`src/rtl/rat_pkg.sv`:
```
// rat_pkg: shared direction encoding, inverse helper and replay FSM states for the rat path tracker.
package rat_pkg;
    typedef enum logic [1:0] {
        DIR_XM = 2'b00,
        DIR_YP = 2'b01,
        DIR_YM = 2'b10,
        DIR_XP = 2'b11
    } dir_t;
    typedef logic [0:0] state_t;
    localparam state_t ST_IDLE   = 1'b0;
    localparam state_t ST_REPLAY = 1'b1;
    // The encoding is chosen so that the opposite move is the bitwise complement.
    function automatic dir_t inv_dir(input dir_t d);
        return dir_t'(~d);
    endfunction
endpackage

```
`src/rtl/path_lifo.sv`:
```
// path_lifo: move-history stack with push/pop, top-of-stack view and an async random read port.
module path_lifo #(
    parameter int DEPTH = 16,
    parameter int W = 2,
    localparam int AW = $clog2(DEPTH),
    localparam int CNTW = $clog2(DEPTH + 1)
) (
    input  logic            clk,
    input  logic            rst,
    input  logic            push,
    input  logic            pop,
    input  logic [W-1:0]    din,
    input  logic [AW-1:0]   rd_addr,
    output logic [W-1:0]    top,
    output logic [W-1:0]    rd_data,
    output logic [CNTW-1:0] count,
    output logic            full,
    output logic            empty
);
    logic [W-1:0]    mem_q [DEPTH];
    logic [CNTW-1:0] count_q, count_d, top_idx;
    logic            push_ok, pop_ok;
    assign full    = count_q == CNTW'(DEPTH);
    assign empty   = count_q == '0;
    assign push_ok = push & !full;
    assign pop_ok  = pop & !empty;
    assign top_idx = count_q - CNTW'(1);
    assign top     = mem_q[top_idx[AW-1:0]];
    assign rd_data = mem_q[rd_addr];
    assign count   = count_q;
    // Next occupancy: push and pop are never requested together by the owner.
    always_comb begin
        count_d = push_ok ? count_q + CNTW'(1) : pop_ok ? count_q - CNTW'(1) : count_q;
    end
    // Occupancy register; storage contents need no reset since count gates them.
    always_ff @(posedge clk or posedge rst) begin
        if (rst) count_q <= '0;
        else     count_q <= count_d;
    end
    // Storage write at the current fill level.
    always_ff @(posedge clk) begin
        if (push_ok) mem_q[count_q[AW-1:0]] <= din;
    end
endmodule

```
`src/rtl/rat_path_tracker.sv`:
```
// rat_path_tracker: bounded position tracker with move history, undo and oldest-first path replay.
module rat_path_tracker
    import rat_pkg::*;
#(
    parameter int CW = 4,
    parameter int DEPTH = 16,
    parameter int GOAL_X = 2**CW - 1,
    parameter int GOAL_Y = 2**CW - 1,
    localparam int AW = $clog2(DEPTH),
    localparam int CNTW = $clog2(DEPTH + 1)
) (
    input  logic            clk,
    input  logic            rst,
    input  logic            step_req,
    input  logic [1:0]      step_dir,
    input  logic            blocked,
    input  logic            back_req,
    input  logic            replay_start,
    input  logic            mv_ready,
    output logic [CW-1:0]   x,
    output logic [CW-1:0]   y,
    output logic [CNTW-1:0] depth,
    output logic            full,
    output logic            empty,
    output logic            invalid,
    output logic            finish,
    output logic            cmd_ack,
    output logic            cmd_nack,
    output logic [1:0]      back_dir,
    output logic            replaying,
    output logic            mv_valid,
    output logic [1:0]      mv_dir,
    output logic            mv_last
);
    localparam logic [CW-1:0] MAXC = '1;
    state_t          state_q, state_d;
    logic [CW-1:0]   x_q, x_d, y_q, y_d;
    logic [AW-1:0]   rd_ptr_q, rd_ptr_d;
    logic [1:0]      back_dir_q, back_dir_d, top_raw;
    logic            ack_q, ack_d, nack_q, nack_d;
    logic            idle, do_back, do_step, do_replay, move_en, hs;
    dir_t            sdir, mdir;
    path_lifo #(.DEPTH(DEPTH), .W(2)) u_lifo (
        .clk     (clk),
        .rst     (rst),
        .push    (do_step),
        .pop     (do_back),
        .din     (step_dir),
        .rd_addr (rd_ptr_q),
        .top     (top_raw),
        .rd_data (mv_dir),
        .count   (depth),
        .full    (full),
        .empty   (empty)
    );
    assign sdir      = dir_t'(step_dir);
    assign invalid   = blocked | (sdir == DIR_XM && x_q == '0) | (sdir == DIR_YP && y_q == MAXC)
                     | (sdir == DIR_YM && y_q == '0) | (sdir == DIR_XP && x_q == MAXC);
    assign idle      = state_q == ST_IDLE;
    assign replaying = state_q == ST_REPLAY;
    assign mv_valid  = replaying;
    assign mv_last   = replaying & (CNTW'(rd_ptr_q) == depth - CNTW'(1));
    assign hs        = mv_valid & mv_ready;
    assign do_back   = idle & back_req & !empty;
    assign do_step   = idle & !back_req & step_req & !invalid & !full;
    assign do_replay = idle & !back_req & !step_req & replay_start & !empty;
    assign move_en   = do_back | do_step;
    assign mdir      = do_back ? inv_dir(dir_t'(top_raw)) : sdir;
    assign x         = x_q;
    assign y         = y_q;
    assign finish    = x_q == CW'(GOAL_X) && y_q == CW'(GOAL_Y);
    assign cmd_ack   = ack_q;
    assign cmd_nack  = nack_q;
    assign back_dir  = back_dir_q;
    // Arbitration, position update and replay sequencing; dropped lower-priority requests get no response.
    always_comb begin
        x_d        = !move_en ? x_q : mdir == DIR_XM ? x_q - CW'(1) : mdir == DIR_XP ? x_q + CW'(1) : x_q;
        y_d        = !move_en ? y_q : mdir == DIR_YM ? y_q - CW'(1) : mdir == DIR_YP ? y_q + CW'(1) : y_q;
        ack_d      = do_back | do_step | do_replay;
        nack_d     = idle ? (back_req ? empty : step_req ? (invalid | full) : (replay_start & empty))
                          : (step_req | back_req | replay_start);
        back_dir_d = do_back ? top_raw : back_dir_q;
        state_d    = do_replay ? ST_REPLAY : (hs & mv_last) ? ST_IDLE : state_q;
        rd_ptr_d   = do_replay ? '0 : hs ? rd_ptr_q + AW'(1) : rd_ptr_q;
    end
    // Control and position state; reset also aborts an in-flight replay.
    always_ff @(posedge clk or posedge rst) begin
        if (rst) begin
            state_q    <= ST_IDLE;
            x_q        <= '0;
            y_q        <= '0;
            rd_ptr_q   <= '0;
            back_dir_q <= '0;
            ack_q      <= 1'b0;
            nack_q     <= 1'b0;
        end else begin
            state_q    <= state_d;
            x_q        <= x_d;
            y_q        <= y_d;
            rd_ptr_q   <= rd_ptr_d;
            back_dir_q <= back_dir_d;
            ack_q      <= ack_d;
            nack_q     <= nack_d;
        end
    end
endmodule
```
`config.mk`:
```
export PLATFORM = ihp-sg13g2
export DESIGN_NAME = rat_path_tracker
export DESIGN_NICKNAME = d
export VERILOG_FILES = /design/src/rtl/rat_pkg.sv /design/src/rtl/path_lifo.sv /design/src/rtl/rat_path_tracker.sv
export SDC_FILE = /design/constraint.sdc
export NUM_CORES = 1
export LEC_CHECK = 0
export ABC_AREA = 1
export BUFFER_PORTS_ARGS = -buffer_cell sg13g2_buf_2
export CORE_ASPECT_RATIO = 1.4
export CORE_MARGIN = 24
export CORE_UTILIZATION = 30
export CTS_CLUSTER_DIAMETER = 50
export DETAILED_ROUTE_END_ITERATION = 10
export SYNTH_ARGS = -nofsm -noshare
export SYNTH_HDL_FRONTEND = slang
export SYNTH_SLANG_ARGS = --single-unit
```
`constraint.sdc`:
```
create_clock -name clk -period 1.87 [get_ports clk]
set_input_delay 0.374 -clock clk [delete_from_list [all_inputs] [get_ports clk]]
set_output_delay 0.374 -clock clk [all_outputs]
set_load 0.02 [all_outputs]
```
# After elaboration in Yosys (flattened, before gate mapping)
# Memories as Yosys holds them, arrays and structs flattened.
# Index checks and enable logic that the tools add are counted.
# W data, S select, Z words.
totals:
  reg_bits: 22
  mem_bits_rw: 32
  inputBits: 9
  output_inout_bits: 26
  elab_cells: 90
  mem_count: 1
memory_table:
  columns: ["memory", "words", "width", "rd", "rd_ports_with_merged_regs", "wr", "line", "text"]
  rows:
  - ["u_lifo.mem_q", 16, 2, 2, 0, 1, "path_lifo.sv:20", "logic [W-1:0] mem_q [DEPTH];"]
classes:
  addsub: 7
  n_eq_ne: 10
  n_mux: 16
  n_bitwise: 26
  reduce_logical: 22
op_table:
  columns: ["operator", "count"]
  rows:
  - ["$mux W4", 6]
  - ["$and A1 B1 Y1", 15]
  - ["$add A4 B1 Y4 const B", 3]
  - ["$mux W5", 2]
  - ["$reduce_bool A2 Y1", 5]
  - ["$or A1 B1 Y1", 9]
  - ["$eq A2 B2 Y1 const B", 4]
  - ["$eq A4 B4 Y1 const B", 2]
  - ["$logic_not A4 Y1", 2]
  - ["$sub A4 B1 Y4 const B", 2]
  - ["$mux W1", 7]
  - ["$add A5 B1 Y5 const B", 1]
  - ["$eq A4 B5 Y1", 1]
  - ["$eq A5 B5 Y1 const B", 1]
  - ["$logic_and A1 B1 Y1", 5]
  - ["$logic_not A1 Y1", 5]
  - ["$logic_not A5 Y1", 1]
  - ["$sub A5 B1 Y5 const B", 1]
  - ["$eq A2 B1 Y1 const B", 2]
  - ["$logic_not A2 Y1", 2]
  - ["$reduce_and A2 Y1", 2]
  - ["$mux W2", 1]
  - ["$not A2 Y2", 1]
  - ["$not A1 Y1", 1]

# Depth between registers and ports, before layout
logic_depth:
  word_depth: 12
  mapped_depth: 19
  depth_no_buf: 18

# Modules after synthesis
# From an unflattened synthesis, not the netlist that was laid out.
unflattened:
  cells_unflattened: 444
  hier_area_um2: 5972.5
by_module_without_submodules:
  columns: ["mod", "instances", "cells_each", "area_per_inst_um2", "seq_area_each_um2"]
  rows:
  - ["path_lifo", 1, 290, 3896.9, 1812.6]
  - ["rat_path_tracker", 1, 154, 2075.6, 832.8]

# Least setup slack after synthesis
# Ideal clock, no wire load.
synth_path:
  path_type: "in2reg"
  start: "in step_dir[1]"
  end: "reg u_lifo.count_q[4], in the netlist u_lifo.count[4]"
  arrival_time_ns: 1.550
  required_ns: 1.744
  slack_ns: 0.194
  path_stages: 13
  n_path_buf: 1
  cell_sequence: "inv_1 > buf_4 > o21ai_1 > a21oi_1 > nor3_1 > nand3b_1 > nor2_1 > inv_2 > nor2_1 > nand2_1 > o21ai_1 > nand2_1 > xnor2_1"
synth_via:
  elab_chain_cells: 11
synth_lines:
  columns: ["item", "line", "text"]
  rows:
  - ["start, declared", "rat_path_tracker.sv:15", "input logic [1:0] step_dir,"]
  - ["$logic_not A2 Y1", "rat_path_tracker.sv:57", "assign invalid = blocked | (sdir == DIR_XM && x_q == '0) | (sdir == DIR_YP && y_q == MAXC)"]
  - ["$logic_and A1 B1 Y1", "rat_path_tracker.sv:57", null]
  - ["$or A1 B1 Y1 (2 in a row)", "rat_path_tracker.sv:57", null]
  - ["$or A1 B1 Y1", "rat_path_tracker.sv:58", "| (sdir == DIR_YM && y_q == '0) | (sdir == DIR_XP && x_q == MAXC);"]
  - ["$or A1 B1 Y1 *", "rat_path_tracker.sv:58", null]
  - ["$logic_not A1 Y1 *", "rat_path_tracker.sv:65", "assign do_step = idle & !back_req & step_req & !invalid & !full;"]
  - ["$and A1 B1 Y1 * (2 in a row)", "rat_path_tracker.sv:65", null]
  - ["$and A1 B1 Y1 *", "path_lifo.sv:25", "assign push_ok = push & !full;"]
  - ["$mux W5 / $reduce_bool A2 Y1 (equally long branches)", null, null]
  - ["end signal, assigned", "path_lifo.sv:38", "else count_q <= count_d;"]
  - ["end, declared", "path_lifo.sv:21", "logic [CNTW-1:0] count_q, count_d, top_idx;"]
# Mark *: on every way between the ends. The rest lies on a longest branch, timed or not.
# A chain may end at the register's enable or synchronous reset.

# Final worst setup path
layout_path:
  start: "reg u_lifo.count_q[1], in the netlist u_lifo.count[1]"
  end: "reg x_q[3], in the netlist x[3]"
layout_via:
  elab_chain_cells: 7
layout_lines:
  columns: ["item", "line", "text"]
  rows:
  - ["$sub A5 B1 Y5 / $logic_not A5 Y1 (equally long branches)", "path_lifo.sv:27, path_lifo.sv:24", null]
  - ["$mem_v2 Z16 W2 / $logic_not A1 Y1 (equally long branches)", null, null]
  - ["$not A2 Y2 / $and A1 B1 Y1 (equally long branches)", "rat_pkg.sv:14, rat_path_tracker.sv:64", null]
  - ["$mux W2", "rat_path_tracker.sv:68", "assign mdir = do_back ? inv_dir(dir_t'(top_raw)) : sdir;"]
  - ["$eq A2 B2 Y1 / $logic_not A2 Y1 (equally long branches)", "rat_path_tracker.sv:77", "x_d = !move_en ? x_q : mdir == DIR_XM ? x_q - CW'(1) : mdir == DIR_XP ? x_q + CW'(1) : x_q;"]
  - ["$reduce_bool A2 Y1 (no line)", null, null]
  - ["$reduce_and A2 Y1 (no line)", null, null]
  - ["end signal, assigned", "rat_path_tracker.sv:90", "x_q <= '0;"]
  - ["end signal, assigned", "rat_path_tracker.sv:98", "x_q <= x_d;"]
  - ["end, declared", "rat_path_tracker.sv:37", "logic [CW-1:0] x_q, x_d, y_q, y_d;"]
# Several ways; a longest one is shown, not always the timed one.

==> results.ini <==
[status]
outcome=completed

[detailed_routing]
routed.top_layer=Metal4
drt_iter0_drc=195
routed-wl-metal3_mm=5.109
vias=3204
drt-total-wl_mm=13.04
routed_via_density=5.836
postRouteAntennaNets=0
wl_per_cell_um=23.74
dr.pass1.iters=4
metal4WireLength_um=798
metal2_length_mm=7.128
drcViolationCount=0

[clock_network]
cts-root-buf=buf_8
cts_tree=done
htree_levels=3
cts_hold_buffers=0
cts_buffers=9
clockBufferDepth=2
cts_sinks=54
clk_pin_slew_ps=30
clkLatencyLatePin_ps=180

[cells_and_area]
post-route-util=0.3596
layout-drive-gt1-share=0.1421
fillCellCount=1281
diodes=0
areaGrowthSynthToFinish_pct=16.43
nets=558

[timing]
drv_slew=0
hold_violations=0
max_slew_margin=0.8297
final.setup.tns_ps=0
finalSetupViolations=0
fmax_mhz=583.5
finalClockSkew_ps=3.952
fin_hold_ws_ps=297.9
tightest_slew_ps=427.1
layout_min_cycle_time_ps=1714
final.period_utilization=0.9165
rsz0062_at_grt=no
drv_fanout=0

[power]
vdd.ir_drop.worst_v=0.01081
p_leak_uw=0.7906
p_per_area_nw_per_um2=708.1

[floorplanning]
die_area_um2=35850
initial_core_util=0.3088
die_x_um=167.0
nWellTaps=0
die_h_um=214.7
num_io_pins=35
core_area_um2=19270
num_rows=43

[synth]
syn_avg_cell_area_um2=13.37
ys_ff_latch=54
yosysWarnings=1
synth.distinct_cells=28
synth_cells=445
ys_seq_area_frac=0.4445
synthFlopType=dfrbpq_1
synth_area_um2=5951

[grt]
grt_max_degree=9
overflow=0
grt_pass1_vias=3123
antenna_found_initial=0
grt.total_usage=0.04931
grt_pass1_wl_mm=20.18

[setup_path]
cp_max_fo=7
critPathLaunchType=register
crit_type=register to register
arrival_ps=1770
endpoint_kind=register
critPathRequiredTime_ps=1930

[run]
drv_cap=0

[placement]
hpwlAfterDp_mm=10.59
gp_congestion=0.5051
port_buffers=34

[min_path]
hold_path_class=register to register

-- layer usage --
| layer | vias to the layer above | GRT usage |
|---|---|---|
| Metal1 | 1662 | - |
| Metal2 | 1437 | 0.1350 |
| Metal5 | - | 0 |
| Metal3 | 105 | 0.06854 |
| Metal4 | 0 | 0.002410 |
-- synthesized netlist by cell type, types with 3 or more instances --
cell	instances	area share
dfrbpq_1	54	0.44
a21oi_1	15	0.023
nand3_1	30	0.046
buf_1	8	0.0098
o21ai_1	48	0.073
nor2_1	30	0.037
nor4_1	8	0.015
inv_1	38	0.035
nor2b_1	12	0.018
nand2b_1	6	0.0091
nor2_2	6	0.011
a22oi_1	3	0.0055
xnor2_1	15	0.037
nand2_1	127	0.15
nor3_1	20	0.030
nand2_2	8	0.015
-- metrics by stage --
step | setup WS (ps) | instance area [µm²] | power (µW) | cells
final | 156.1 | 6929 | 4907 | 549
after global routing | 5.793 | 6929 | 5209 | 549
after CTS | 31.06 | 6813 | 4860 | 539
after detailed placement | 29.06 | 6597 | 4215 | 529
after global placement | 29.63 | 6597 | 4179 | 529
after floorplan | 194.2 | 6176 | 3585 | 476
-- worst paths after layout --
kind | slack, ps | cells past startpoint | startpoint | end
hold / removal | 300 | 2 | back_dir[1] | back_dir[1]
hold reg to reg | 300 | 2 | back_dir[1] | back_dir[1]
min in group asynchronous | 500 | 2 | rst | y[3]
setup reg to reg | 160 | 15 | u_lifo.count[1] | x[3]
max in group asynchronous | 1070 | 3 | rst | back_dir[0]
setup / recovery | 160 | 15 | u_lifo.count[1] | x[3]
-- repair_timing --
| action | in CTS | in global routing |
|---|---|---|
| setup endpoints to repair | 1 | 8 |
| endpoints found under the hold margin | 0 | 0 |
| pin swaps | 0 | 6 |
| gates resized for setup | 0 | 13 |
| setup buffers | 0 | 10 |
-- state kept, by name, summed over array words and instances, names as in the netlist --
register	cells
back_dir	2
cmd_ack	1
cmd_nack	1
mv_valid	1
rd_ptr_q	4
u_lifo.count	5
u_lifo.mem_q	32
x	4
y	4
-- area by class of cell --
| cell class | count | area, µm² | share of cell area |
|---|---|---|---|
| multi-input combinational | 336 | 2941 | 0.4245 |
| sequential | 54 | 2651 | 0.3826 |
| timing repair buffer | 75 | 645.9 | 0.09322 |
| inverter | 41 | 235.9 | 0.03404 |
| tie | 32 | 232.2 | 0.03352 |
| clock buffer | 9 | 212.3 | 0.03064 |
| clock inverter | 2 | 10.89 | 0.001571 |
-- kinds of logic (layout without fill, tap and decap cells) --
kind of cell    after synthesis  after routing  share of synthesized area
compound gates               68             68                     0.1061
xor+xnor                     16             16                    0.03903
buf+inv                      54            127                    0.06311
flops                        54             54                     0.4445
other cells                   1             32                   0.001220
simple gates                252            252                     0.3460
-- placed cells by master (no fill, tap or decap), drive strengths merged, types with 16 or more instances in the layout --
master / instances
nand2: 135
buf: 84
dfrbpq: 54
o21ai: 48
inv: 43
nor2: 36
tiehi: 32
nand3: 30
nor3: 21
a21oi: 16
-- where the power goes --
part / internal [µW] / switching [µW]
registers: 2070 / 269
logic: 752 / 1180
clock network: 357 / 277
-- worst max-delay path: stages, from the launching register on --
cell and delay [ps]:
dfrbpq_2 220, buf_8 100, nor2_2 130, nand2_1 70, nand2_1 40, nor2_1 60, nand2_1 40, nand2_1 50
nand2_1 40, nand3_1 140, nand2_2 110, xor2_1 200, nand2_2 110, nor2_2 80, nand3_1 100, xnor2_1 100
Power figures use the tool's default switching activity.
